File: src/rtl/autoseller_pkg.sv
// autoseller_pkg: shared state encoding and defaults for the autoseller front-end.
// Rev 1.0
`default_nettype none

package autoseller_pkg;

  typedef enum logic [1:0] {
    IDLE     = 2'd0,
    ISSUE    = 2'd1,
    WAIT_RSP = 2'd2,
    RESP     = 2'd3
  } state_t;

  localparam int DEF_MONEY_W  = 6;
  localparam int DEF_TYPE_W   = 2;
  localparam int REFUND_DRINK = 0;

endpackage

`default_nettype wire

File: src/rtl/autoseller_rr_arbiter.sv
// rr_arbiter: combinational round-robin pick, scanning ptr, ptr+1, ... mod N_REQ.
// Rev 1.0
`default_nettype none

module rr_arbiter #(
  parameter int N_REQ = 4,
  localparam int IW = $clog2(N_REQ)
) (
  input  logic [N_REQ-1:0] req,
  input  logic [IW-1:0]    ptr,
  output logic [N_REQ-1:0] grant,
  output logic [IW-1:0]    idx,
  output logic             any
);

  logic [2*N_REQ-1:0] dbl;
  logic [N_REQ-1:0]   rot;
  logic [IW:0]        sum;

  // Rotate so bit 0 of rot is the slot at ptr; first set bit of rot wins.
  assign dbl = {req, req};
  assign rot = N_REQ'(dbl >> ptr);

  always_comb begin
    any   = 1'b0;
    sum   = '0;
    idx   = '0;
    grant = '0;
    for (int k = 0; k < N_REQ; k++) begin
      if (!any && rot[k]) begin
        any = 1'b1;
        sum = {1'b0, ptr} + (IW+1)'(k);
      end
    end
    if (sum >= (IW+1)'(N_REQ)) begin
      sum = sum - (IW+1)'(N_REQ);
    end
    idx = IW'(sum);
    if (any) begin
      grant = N_REQ'(1) << idx;
    end
  end

endmodule

`default_nettype wire

File: src/rtl/autoseller_arbiter.sv
// autoseller_arbiter: shares one autoseller among N_REQ coin slots, with timeout refund.
// Rev 1.0
`default_nettype none

module autoseller_arbiter
  import autoseller_pkg::*;
#(
  parameter int N_REQ   = 4,
  parameter int MONEY_W = DEF_MONEY_W,
  parameter int TYPE_W  = DEF_TYPE_W,
  parameter int TIMEOUT = 32
) (
  input  logic                       clk,
  input  logic                       reset,
  input  logic [N_REQ-1:0]           req_i,
  input  logic [N_REQ*MONEY_W-1:0]   money_i,
  input  logic [N_REQ*TYPE_W-1:0]    type_i,
  output logic [N_REQ-1:0]           accept_o,
  output logic [N_REQ-1:0]           done_o,
  output logic [MONEY_W-1:0]         change_o,
  output logic [TYPE_W-1:0]          drink_o,
  output logic                       err_o,
  output logic                       busy_o,
  input  logic                       seller_ready_i,
  output logic                       seller_enable_o,
  output logic [MONEY_W-1:0]         seller_money_o,
  output logic [TYPE_W-1:0]          seller_type_o,
  input  logic                       seller_valid_i,
  input  logic [MONEY_W-1:0]         seller_change_i,
  input  logic [TYPE_W-1:0]          seller_drink_i
);

  localparam int IW = $clog2(N_REQ);
  localparam int TMW = $clog2(TIMEOUT+1);

  state_t             state, state_nxt;
  logic [IW-1:0]      ptr, ptr_nxt;
  logic [IW-1:0]      gidx, gidx_nxt;
  logic [MONEY_W-1:0] lat_money, lat_money_nxt;
  logic [TYPE_W-1:0]  lat_type, lat_type_nxt;
  logic [TMW-1:0]     timer, timer_nxt;

  logic [N_REQ-1:0]   accept_nxt, done_nxt;
  logic [MONEY_W-1:0] change_nxt, smoney_nxt;
  logic [TYPE_W-1:0]  drink_nxt, stype_nxt;
  logic               err_nxt, busy_nxt, enable_nxt;

  logic [N_REQ-1:0]   arb_grant;
  logic [IW-1:0]      arb_idx;
  logic               arb_any;

  rr_arbiter #(.N_REQ(N_REQ)) u_rr (
    .req   (req_i),
    .ptr   (ptr),
    .grant (arb_grant),
    .idx   (arb_idx),
    .any   (arb_any)
  );

  always_ff @(posedge clk or posedge reset) begin
    if (reset) begin
      state           <= IDLE;
      ptr             <= '0;
      gidx            <= '0;
      lat_money       <= '0;
      lat_type        <= '0;
      timer           <= '0;
      accept_o        <= '0;
      done_o          <= '0;
      change_o        <= '0;
      drink_o         <= '0;
      err_o           <= 1'b0;
      busy_o          <= 1'b0;
      seller_enable_o <= 1'b0;
      seller_money_o  <= '0;
      seller_type_o   <= '0;
    end else begin
      state           <= state_nxt;
      ptr             <= ptr_nxt;
      gidx            <= gidx_nxt;
      lat_money       <= lat_money_nxt;
      lat_type        <= lat_type_nxt;
      timer           <= timer_nxt;
      accept_o        <= accept_nxt;
      done_o          <= done_nxt;
      change_o        <= change_nxt;
      drink_o         <= drink_nxt;
      err_o           <= err_nxt;
      busy_o          <= busy_nxt;
      seller_enable_o <= enable_nxt;
      seller_money_o  <= smoney_nxt;
      seller_type_o   <= stype_nxt;
    end
  end

  // Every output is a one-cycle pulse or a value qualified by one, so all default to 0.
  always_comb begin
    state_nxt     = state;
    ptr_nxt       = ptr;
    gidx_nxt      = gidx;
    lat_money_nxt = lat_money;
    lat_type_nxt  = lat_type;
    timer_nxt     = timer;
    accept_nxt    = '0;
    done_nxt      = '0;
    change_nxt    = '0;
    drink_nxt     = '0;
    err_nxt       = 1'b0;
    enable_nxt    = 1'b0;
    smoney_nxt    = '0;
    stype_nxt     = '0;
    case (state)
      IDLE: begin
        if (arb_any) begin
          accept_nxt    = arb_grant;
          gidx_nxt      = arb_idx;
          lat_money_nxt = money_i[arb_idx*MONEY_W +: MONEY_W];
          lat_type_nxt  = type_i[arb_idx*TYPE_W +: TYPE_W];
          state_nxt     = ISSUE;
        end
      end
      ISSUE: begin
        if (seller_ready_i) begin
          enable_nxt = 1'b1;
          smoney_nxt = lat_money;
          stype_nxt  = lat_type;
          timer_nxt  = '0;
          state_nxt  = WAIT_RSP;
        end
      end
      WAIT_RSP: begin
        timer_nxt = timer + 1'b1;
        // A response on the timeout edge still wins over the refund.
        if (seller_valid_i) begin
          done_nxt   = N_REQ'(1) << gidx;
          change_nxt = seller_change_i;
          drink_nxt  = seller_drink_i;
          state_nxt  = RESP;
        end else if (timer == TMW'(TIMEOUT-1)) begin
          done_nxt   = N_REQ'(1) << gidx;
          change_nxt = lat_money;
          drink_nxt  = TYPE_W'(REFUND_DRINK);
          err_nxt    = 1'b1;
          state_nxt  = RESP;
        end
      end
      RESP: begin
        ptr_nxt   = (gidx == IW'(N_REQ-1)) ? '0 : gidx + 1'b1;
        state_nxt = IDLE;
      end
      default: state_nxt = IDLE;
    endcase
    busy_nxt = (state_nxt != IDLE);
  end

endmodule

`default_nettype wire

File: config.mk
export PLATFORM = asap7
export DESIGN_NAME = autoseller_arbiter
export DESIGN_NICKNAME = d
export VERILOG_FILES = /design/src/rtl/autoseller_pkg.sv /design/src/rtl/autoseller_rr_arbiter.sv /design/src/rtl/autoseller_arbiter.sv
export SDC_FILE = /design/constraint.sdc
export NUM_CORES = 1
export LEC_CHECK = 0
export BUFFER_PORTS_ARGS = -buffer_cell BUFx2_ASAP7_75t_R
export CAP_MARGIN = 20
export CORE_UTILIZATION = 35
export CORNER = TC
export DETAILED_ROUTE_END_ITERATION = 6
export GPL_TIMING_DRIVEN = 0
export SKIP_CTS_REPAIR_TIMING = 1
export SLEW_MARGIN = 20
export SYNTH_ARGS = -nofsm -noshare
export SYNTH_HDL_FRONTEND = slang
export SYNTH_HIERARCHICAL = 1
export SYNTH_MINIMUM_KEEP_SIZE = 0
export SYNTH_SLANG_ARGS = --single-unit
File: constraint.sdc
# times in ps, capacitances in fF
create_clock -name clk -period 287 [get_ports clk]
set_input_delay 28.7 -clock clk [delete_from_list [all_inputs] [get_ports clk]]
set_output_delay 28.7 -clock clk [all_outputs]
set_load 5 [all_outputs]
==> flow_summary_export.csv, run 1 <==
group,metric,value,unit
layout,finalNetCount,442,
grt,grt_pass1_wl,1.13,mm
job,cap_violations,0,
grt,gr-total-overflow,0,
routing,wl_per_cell,1.55,um
grt,grt_pass1_vias,2382,
layout,antenna_cells,0,
timing,relSlewSlack,78.0,%
setup_path,slowest_stage,"DFFASRHQNx1",
setup_path,cp_max_fo,8,
power_and_ir_drop,leakage,33.9,nW
place,port_buffers,71,
timing,worst_pin_slew,70.3,ps
place,place_ws,-17.2,ps
clock_network,clock-sinks,47,
routing,postRouteAntennaNets,0,
die,core_area,96.6,um2
routing,first_pass_iters,3,
yosys,yosysSeqAreaShare,51.0,%
routing,vias,2611,
timing,hold_violations,0,
power_and_ir_drop,peakVddDrop,4.21,mV
setup_path,end_kind,"flop",
setup_path,required,344,ps
setup_path,start_kind,"flop",
timing,finalClockSkew,6.55,ps
timing,tns,-9.48,ps
worst_hold_path,worstHoldPathType,"in2reg",
setup_path,arrival,348,ps
clock_network,root_buffer,"BUFx2",
grt,grt_max_degree,23,
clock_network,cts_max_level,2,
die,dieArea,144,um2
timing,fmax,3440,MHz
place,dp.final_hpwl,550,um
yosys,synth_cells,241,
timing,setup_ws,-3.30,ps
die,initial_utilization,36.2,%
yosys,synthDistinctLibCells,33,
layout,synthToLayoutAreaGrowth,37.2,%
clock_network,clkTransAtPathRegs,48,ps
timing,finalMaxSlewViolations,0,
place,gp_congestion,0.520,
timing,final.period_utilization,101,%
routing,viasPerCell,5.59,
die,rows,36,
setup_path,slowest_delay,72,ps
die,die_w,12.0,um
clock_network,tritoncts,"done",
yosys,yosysWarnings,33,
power_and_ir_drop,cellPowerDensity,15900,nW/um2
setup_path,path_cells,"INVx2, BUFx12f, INVx8, NAND2x2, AO21x1, AND3x4, BUFx3, OR2x2, OA211x2, AO221x1",
timing,min_period,290,ps
yosys,ys_ff_latch,47,
grt,grt_usage,5.95,%
routing,drc,0,
timing,report.final.setup_viol,7,
routing,drtIter0Drc,90,
outcome,outcome,"finished with violations",
clock_network,clock_tree.buffer_depth,2,
timing,rsz0062_at_grt,"yes",
yosys,avgSynthCellArea,0.145,um2
clock_network,numCtsBuffers,5,
die,ioPinCount,75,
setup_path,path_class,"reg2reg",
layout,layout-drive-gt1-share,47.6,%
clock_network,insertion_delay,58,ps
outcome,violations,"setup timing",
die,die_h,12.0,um
yosys,synthesis.area,34.9,um2
routing,routed_wl,726,um
==> cell usage in the layout, fill, tap and decap left out, types with 2 or more instances in the layout <==
| cell | n |
|---|---|
| BUFx2 | 97 |
| INVx1 | 49 |
| DFFASRHQNx1 | 47 |
| TIEHIx1 | 47 |
| AND2x2 | 20 |
| AO21x1 | 18 |
| OA211x2 | 13 |
| OR2x2 | 11 |
| NAND2x1 | 9 |
| BUFx3 | 9 |
| AO221x1 | 8 |
| AND3x1 | 6 |
| AO32x2 | 6 |
| OR3x1 | 4 |
| BUFx6f | 4 |
| OA21x2 | 4 |
| OAI21x1 | 4 |
| AND4x1 | 4 |
| AOI21x1 | 3 |
| INVx2 | 3 |
| OR4x1 | 3 |
| INVx3 | 2 |
| NOR2x1 | 2 |
| XOR2x2 | 2 |
| OAI22x1 | 2 |
| NOR2x2 | 2 |
| BUFx12f | 2 |
==> flip-flops by register name, summed over array words and instances, names as in the netlist, 2 cells and up <==
| name | count |
|---|---|
| seller_type_o | 2 |
| timer | 6 |
| ptr | 2 |
| accept_o | 4 |
| gidx | 2 |
| drink_o | 2 |
| state | 2 |
| lat_type | 2 |
| seller_money_o | 6 |
| done_o | 4 |
| lat_money | 6 |
| change_o | 6 |
==> final timing paths <==
kind | from | to | slack (ps) | cells after the start
max in group asynchronous | reset | change_o[4]$_DFF_PP0_ | 218 | 5
worst max-delay path | ptr[1]$_DFFE_PP0P_ | lat_money[4]$_DFFE_PP0P_ | -3 | 10
min in group asynchronous | reset | lat_type[1]$_DFFE_PP0P_ | 3 | 4
worst min-delay path | type_i[0] | lat_type[0]$_DFFE_PP0P_ | 3 | 3
worst max register to register | ptr[1]$_DFFE_PP0P_ | lat_money[4]$_DFFE_PP0P_ | -3 | 10
worst min register to register | lat_money[1]$_DFFE_PP0P_ | seller_money_o[1]$_DFF_PP0_ | 64 | 2
==> layout make-up <==
type	count	area, um2
tap	72	2.10
clock buffer	5	0.365
clock inverter	3	0.292
timing repair buffer	100	7.84
multi-input combinational	130	13.8
inverter	54	2.54
fill	529	48.6
buffer	9	1.17
sequential	47	17.8
tie	47	2.06
==> report_power, final <==
part	leakage [nW]	switching [mW]	internal, mW
Sequential	7.28	0.0300	0.221
Clock	0.699	0.0695	0.0244
Combinational	25.9	0.213	0.205
==> routing by layer <==
metal	wire (um)	track usage [%]
M2	285	13.6
M3	339	10.7
M4	60	2.44
M5	40	2.72
M6	0	0
M7	0	0
==> per-stage QoR <==
stage	hold WS, ps	cells	power [mW]	utilization [%]	area, um2
2_1_floorplan	31.0	287	0.566	-	37.1
3_3_place_gp	48.4	430	0.630	46.0	44.4
3_5_place_dp	40.1	432	0.635	46.5	44.9
4_1_cts	-31.3	440	0.724	47.2	45.6
5_1_grt	0.826	467	0.793	49.7	48.0
6_report	3.11	467	0.763	49.7	48.0
==> worst max-delay path, delay by kind of cell (launching register included) <==
family / cells / cell delay (ps)
flops: 1 / 72
buf+inv: 4 / 65
compound gates: 3 / 89
simple gates: 3 / 60
==> logic make-up after synthesis <==
| logic type | Yosys count | share of synthesized area, % |
|---|---|---|
| simple gates | 66 | 17.6 |
| xor+xnor | 3 | 1.38 |
| buf+inv | 63 | 9.85 |
| compound gates | 61 | 20.0 |
| flops | 47 | 51.0 |
| other cells | 1 | 0.125 |
==> synthesized netlist by cell type <==
cell type | n | area (um2)
XOR2x2 | 2 | 0.321
AO21x1 | 18 | 1.57
NAND2x1 | 9 | 0.787
OA22x2 | 1 | 0.146
BUFx12f | 1 | 0.262
OR5x2 | 1 | 0.131
NOR2x2 | 2 | 0.292
DFFASRHQNx1 | 47 | 17.8
OR4x1 | 3 | 0.306
NOR2x1 | 2 | 0.175
AND2x2 | 20 | 1.75
INVx1 | 53 | 2.32
BUFx2 | 6 | 0.437
BUFx6f | 1 | 0.146
OR3x1 | 4 | 0.350
AND4x1 | 5 | 0.510
OA21x2 | 4 | 0.408
BUFx8 | 1 | 0.175
OAI22x1 | 2 | 0.292
OR2x2 | 11 | 0.962
XNOR2x2 | 1 | 0.160
NAND2x2 | 1 | 0.146
AO32x2 | 6 | 0.787
TIEHIx1 | 1 | 0.0437
AO221x1 | 8 | 1.17
AOI21x1 | 3 | 0.350
AO22x2 | 1 | 0.146
INVx5 | 1 | 0.102
OAI21x1 | 4 | 0.467
AOI22x1 | 1 | 0.146
AND3x1 | 7 | 0.612
AND2x4 | 1 | 0.146
OA211x2 | 13 | 1.52
(Power assumes the default switching activity.)
==> inputs of run 2 (changes only) <==
- ABC_AREA: default -> 1
- RECOVER_POWER: default -> 25
==> run 2 against run 1 <==
  * Die area grew 15%
  * Critical path type unchanged
  * Routed wire length grew 8.7%
  * The flow still finishes with violations (setup timing)
  * Hold slack gained 2.8 ps
  * Combinational power grew 130%
  * Clock skew shrank 3.4 ps
  * Fmax shrank 16%
  * Critical path depth grew 4
  * Setup slack lost 54 ps
  * Largest cell class is now multi-input gates
  * Sequential power grew 10%
  * Total power grew 74%
  * Global-route usage is essentially flat
==> flow_summary_export.csv, run 2 <==
group,metric,value,unit
clock_network,insertion_delay,57,ps
layout,antenna_cells,0,
setup_path,crit_start,"ptr[0]$_DFFE_PP0P_",
setup_path,rr_worst_depth,14,
setup_path,r2r-start,"ptr[0]$_DFFE_PP0P_",
timing,finalClockSkew,3.17,ps
timing,hold_violations,0,
power_and_ir_drop,peakVddDrop,6.62,mV
clock_network,root_buffer,"BUFx4",
routing,drc,0,
clock_network,clkTransAtPathRegs,26,ps
worst_hold_path,min_to,"change_o[5]$_DFF_PP0_",
setup_path,required,327,ps
worst_hold_path,min_from,"seller_change_i[5]",
routing,wl_per_cell,1.42,um
setup_path,cp_max_fo,7,
setup_path,r2r_slack,-57,ps
grt,grt_usage,5.95,%
yosys,synthArstFlopShare,100,%
yosys,synthesis.area,41.2,um2
worst_hold_path,hold_depth,4,
routing,first_pass_iters,3,
job,cap_violations,0,
timing,min_period,344,ps
setup_path,path_class,"reg2reg",
die,die_w,12.8,um
place,dp.final_hpwl,639,um
outcome,outcome,"finished with violations",
die,dieArea,165,um2
die,die_h,12.8,um
power_and_ir_drop,leakage,38.5,nW
routing,postRouteAntennaNets,0,
outcome,violations,"setup timing",
place,port_buffers,73,
timing,relSlewSlack,66.6,%
timing,finalMaxSlewViolations,0,
grt,gr-total-overflow,0,
clock_network,tritoncts,"done",
setup_path,arrival,385,ps
layout,finalNetCount,524,
yosys,netlist.top_cell.by_area,"DFFASRHQNx1",
die,ioPinCount,75,
yosys,synthTopCellsByCount,"53 x INVx1, 47 x DFFASRHQNx1, 42 x NOR2x1",
power_and_ir_drop,switchingPower,621,uW
yosys,synth_cells,310,
layout,fin_cells,555,
clock_network,clock-sinks,47,
clock_network,cts_max_level,2,
yosys,yosys_most_used_dff,"DFFASRHQNx1",
timing,report.final.setup_viol,16,
yosys,synthDistinctLibCells,26,
routing,drtIter0Drc,30,
routing,m3RoutedLength,391,um
routing,routed_wl,789,um
clock_network,numCtsBuffers,5,
yosys,avgSynthCellArea,0.133,um2
setup_path,cp.buffers_inverters,6,
grt,grt_pass1_vias,2841,
power_and_ir_drop,cellPowerDensity,23600,nW/um2
layout,layout-drive-gt1-share,39.8,%
yosys,synth_area_leaders,"DFFASRHQNx1 43%, NOR2x1 8.9%, NAND2x1 7.9%",
timing,rsz0062_at_grt,"yes",
setup_path,r2r-end,"lat_type[1]$_DFFE_PP0P_",
timing,fmax,2900,MHz
setup_path,crit_family,"buffers and inverters",
timing,holdWs,5.88,ps
place,place_area,52.4,um2
routing,wl_m4,55,um
grt,grt_pass1_wl,1.27,mm
layout,mostFrequentLayoutCells,"99 x BUFx2, 48 x INVx1, 47 x DFFASRHQNx1, 47 x TIEHIx1, 39 x NOR2x1",
layout,seqCellArea,17.8,um2
yosys,yosysWarnings,33,
timing,worst_pin_slew,107,ps
routing,wl_m2,290,um
setup_path,start_kind,"flop",
layout,synthToLayoutAreaGrowth,36.7,%
layout,fillCellCount,644,
layout,multi_input_area,19.9,um2
timing,setup_ws,-57.4,ps
setup_path,path_cells,"INVx2, BUFx12f, NAND2x2, INVx2, OAI21x1, NAND2x1, OA21x2, AOI21x1, BUFx6f, INVx6, BUFx12f, NOR2x1, OA21x2, AOI21x1",
power_and_ir_drop,p_int,709,uW
routing,vias,2956,
setup_path,slowest_delay,63,ps
die,core_area,114,um2
setup_path,end_kind,"flop",
yosys,ys_ff_latch,47,
setup_path,slowest_stage,"DFFASRHQNx1",
worst_hold_path,worstHoldPathType,"in2reg",
place,gp_congestion,0.527,
layout,final_area,56.3,um2
layout,final_common_cell,"BUFx2",
grt,grt_max_degree,25,
routing,viasPerCell,5.33,
yosys,synth_top_area_share,43.3,%
die,rows,39,
yosys,yosysSeqAreaShare,43.3,%
power_and_ir_drop,switching_share,46.7,%
timing,final.period_utilization,120,%
die,initial_utilization,36.2,%
clock_network,clock_tree.buffer_depth,2,
yosys,synthMostInstantiatedCell,"INVx1",
place,placed_cells,509,
power_and_ir_drop,combPwrFrac,71.8,%
routing,highest_layer,"M5",
power_and_ir_drop,p_total,1.33,mW
power_and_ir_drop,power_frac_seq,20.8,%
power_and_ir_drop,pwr-share-clk,7.4,%
layout,finish.utilization,49.5,%
run 2: metrics by stage:
| step | setup WS [ps] | setup TNS (ps) |
|---|---|---|
| final | -57.4 | -614 |
| after global placement | -71.0 | -760 |
| after detailed placement | -73.9 | -786 |
| after floorplan | -51.8 | -435 |
| after global routing | -73.2 | -836 |
| after CTS | -75.0 | -825 |
run 2: power by group through the flow:
stage	Combinational (mW)	Sequential, mW	Clock, mW
global route	1.00	0.280	0.108
global placement	0.827	0.281	0
finish	0.955	0.276	0.0989
floorplan	0.732	0.277	0
detailed placement	0.834	0.282	0
CTS	0.836	0.277	0.102
run 2: logic make-up (layout without fill, tap and decap cells):
family,count (synthesis),after routing,synth area share (%)
simple gates,114,114,26.5
buf+inv,74,195,9.70
compound gates,72,72,19.6
flops,47,47,43.3
xor+xnor,2,2,0.779
other cells,1,47,0.106
run 2: tightest hold or removal path: stages:
cell and delay (ps):
BUFx2 15, BUFx2 17, NAND2x1 10, AOI21x1 9
run 2: worst max-delay path by stage:
| stage | to | slack (ps) | cells past startpoint |
|---|---|---|---|
| final | lat_type[1]$_DFFE_PP0P_ | -57 | 14 |
| after global routing | lat_type[1]$_DFFE_PP0P_ | -73 | 14 |
| after CTS | lat_money[5]$_DFFE_PP0P_ | -75 | 15 |
| after detailed placement | lat_type[0]$_DFFE_PP0P_ | -74 | 13 |
| after global placement | lat_money[5]$_DFFE_PP0P_ | -71 | 15 |
| after floorplan | lat_money[5]$_DFFE_PP0P_ | -52 | 15 |
run 2: per-layer routing:
| metal | vias to the layer above | global-route usage, % |
|---|---|---|
| M1 | 1232 | - |
| M2 | 1561 | 12.4 |
| M3 | 115 | 11.9 |
| M4 | 48 | 1.76 |
| M5 | 0 | 3.24 |
| M6 | 0 | 0 |
| M7 | - | 0 |
run 2: layout make-up:
cell class	count	share of cell area (%)
Sequential cell	47	31.6
Buffer	10	2.82
Clock buffer	6	1.04
Tap cell	78	4.04
Multi-Input combinational cell	188	35.3
Inverter	64	5.62
Tie cell	47	3.65
Timing Repair Buffer	113	15.7
Clock inverter	2	0.259
==> inputs of run 3 (changes only) <==
--- a/config.mk
+++ b/config.mk
@@ -14,2 +14,3 @@
 export GPL_TIMING_DRIVEN = 0
+export PLACE_DENSITY = 0.69
 export RECOVER_POWER = 25
==> constraint.sdc (replaced) <==
# times in ps, capacitances in fF
create_clock -name clk -period 287 [get_ports clk]
set_input_delay 14.35 -clock clk [delete_from_list [all_inputs] [get_ports clk]]
set_output_delay 14.35 -clock clk [all_outputs]
set_load 5 [all_outputs]
==> run 3 against run 2 <==
  * The run ends with hold timing, setup timing unresolved
  * Critical path depth is 1 lower
  * Die area unchanged
  * Non-clock buffer count up 45
  * Largest cell class unchanged
  * Highest routed layer unchanged
  * Global-route usage about the same
  * Via count grew 11%
  * Total power is 4.3% higher
  * Register-to-register slack got worse by 8 ps
  * Largest power group unchanged
  * Hold slack worse by 6.4 ps
  * Combinational power is 5% higher
==> flow_summary_export.csv, run 3 (synthesis gave the netlist of run 2 again) <==
group,metric,value,unit
layout,mostFrequentLayoutCells,"140 x BUFx2, 50 x INVx1, 47 x DFFASRHQNx1, 47 x TIEHIx1, 39 x NOR2x1",
timing,final.period_utilization,123,%
timing,finalClockSkew,3.96,ps
die,core_area,114,um2
grt,gr-total-overflow,0,
die,die_h,12.8,um
die,initial_utilization,36.2,%
timing,worst_pin_slew,79.3,ps
setup_path,path_cells,"INVx3, BUFx12f, NAND2x2, INVx2, OAI21x1, NAND2x1, OA21x2, AOI21x1, BUFx6f, BUFx3, OA21x2, OAI21x1, AOI21x1",
power_and_ir_drop,cellPowerDensity,23200,nW/um2
place,place_area,52.2,um2
routing,drc,0,
setup_path,slowest_delay,66,ps
clock_network,numCtsBuffers,5,
layout,fillCellCount,581,
clock_network,clock_tree.buffer_depth,2,
worst_hold_path,worstHoldPathType,"in2reg",
outcome,violations,"hold timing, setup timing",
grt,grt_max_degree,19,
routing,first_pass_iters,4,
timing,min_period,352,ps
timing,relSlewSlack,75.2,%
timing,tns,-720,ps
clock_network,root_buffer,"BUFx4",
layout,antenna_cells,0,
power_and_ir_drop,leakage,42.0,nW
clock_network,tritoncts,"done",
routing,drtIter0Drc,54,
setup_path,cp.buffers_inverters,5,
setup_path,start_kind,"flop",
timing,setup_ws,-65.3,ps
routing,postRouteAntennaNets,0,
routing,wl_per_cell,1.47,um
layout,finish.utilization,52.6,%
setup_path,crit_family,"compound AO/OA/AOI/OAI gates",
clock_network,cts_max_level,2,
timing,report.final.setup_viol,16,
layout,synthToLayoutAreaGrowth,45.2,%
place,place_ws,-76.6,ps
setup_path,path_class,"reg2reg",
layout,layout-drive-gt1-share,44.6,%
place,port_buffers,73,
timing,finalMaxSlewViolations,0,
setup_path,end_kind,"flop",
layout,final_area,59.8,um2
place,gp_congestion,0.546,
place,dp.final_hpwl,656,um
routing,viasPerCell,5.49,
die,die_w,12.8,um
layout,final_common_cell,"BUFx2",
setup_path,arrival,394,ps
setup_path,slowest_stage,"DFFASRHQNx1",
setup_path,cp_max_fo,7,
grt,grt_usage,5.97,%
timing,hold_violations,2,
timing,rsz0062_at_grt,"yes",
setup_path,required,328,ps
outcome,outcome,"finished with violations",
grt,grt_pass1_vias,2740,
clock_network,clkTransAtPathRegs,29,ps
routing,vias,3295,
routing,routed_wl,883,um
clock_network,insertion_delay,59,ps
timing,holdWs,-0.498,ps
die,ioPinCount,75,
die,dieArea,165,um2
routing,highest_layer,"M5",
die,rows,39,
routing,m3RoutedLength,437,um
timing,fmax,2840,MHz
layout,finalNetCount,569,
job,cap_violations,0,
clock_network,clock-sinks,47,
routing,wl_m2,324,um
routing,wl_m4,77,um
power_and_ir_drop,p_total,1.39,mW
power_and_ir_drop,peakVddDrop,9.12,mV
grt,grt_pass1_wl,1.29,mm
## run 3: final timing paths
check | from | end | slack, ps | cells past startpoint
max | ptr[0]$_DFFE_PP0P_ | lat_money[5]$_DFFE_PP0P_ | -65 | 13
min | seller_valid_i | change_o[2]$_DFF_PP0_ | -0.5 | 4
max reg2reg | ptr[0]$_DFFE_PP0P_ | lat_money[5]$_DFFE_PP0P_ | -65 | 13
min reg2reg | timer[5]$_DFFE_PP0P_ | timer[5]$_DFFE_PP0P_ | 58 | 1
max in group asynchronous | reset | ptr[1]$_DFFE_PP0P_ | 193 | 6
min in group asynchronous | reset | timer[3]$_DFFE_PP0P_ | 13 | 5
## run 3: through the flow
step,hold WS [ps],instances
3_5_place_dp,29.1,509
6_report,-0.498,600
5_1_grt,0.121,600
3_3_place_gp,35.3,507
4_1_cts,-38.7,517
2_1_floorplan,17.4,356
## run 3: cell type report
class                      count  area, um2  share of cell area (%)
timing repair buffer         158       12.2                    20.5
tie                           47       2.06                    3.44
buffer                        10       1.71                    2.85
tap                           78       2.27                    3.80
clock buffer                   5      0.510                   0.853
sequential                    47       17.8                    29.8
inverter                      64       3.16                    5.29
multi-input combinational    188       19.8                    33.0
clock inverter                 3      0.292                   0.488
## run 3: per-layer routing
layer	up-vias	GRT usage (%)
M3	186	11.4
M7	-	0
M5	0	2.37
M4	40	1.81
M2	1747	13.8
M1	1322	-
M6	0	0
## run 3: worst reg2reg max path: stages (launching register included)
cell and delay, ps:
DFFASRHQNx1 66, INVx3 20, BUFx12f 25, NAND2x2 18, INVx2 10, OAI21x1 22
NAND2x1 19, OA21x2 27, AOI21x1 23, BUFx6f 28, BUFx3 24, OA21x2 27
OAI21x1 13, AOI21x1 13
## run 3: power by group
part,leakage [nW],internal [mW],switching (mW)
Combinational,33.7,0.461,0.543
Clock,0.955,0.0380,0.0689
Sequential,7.39,0.238,0.0386
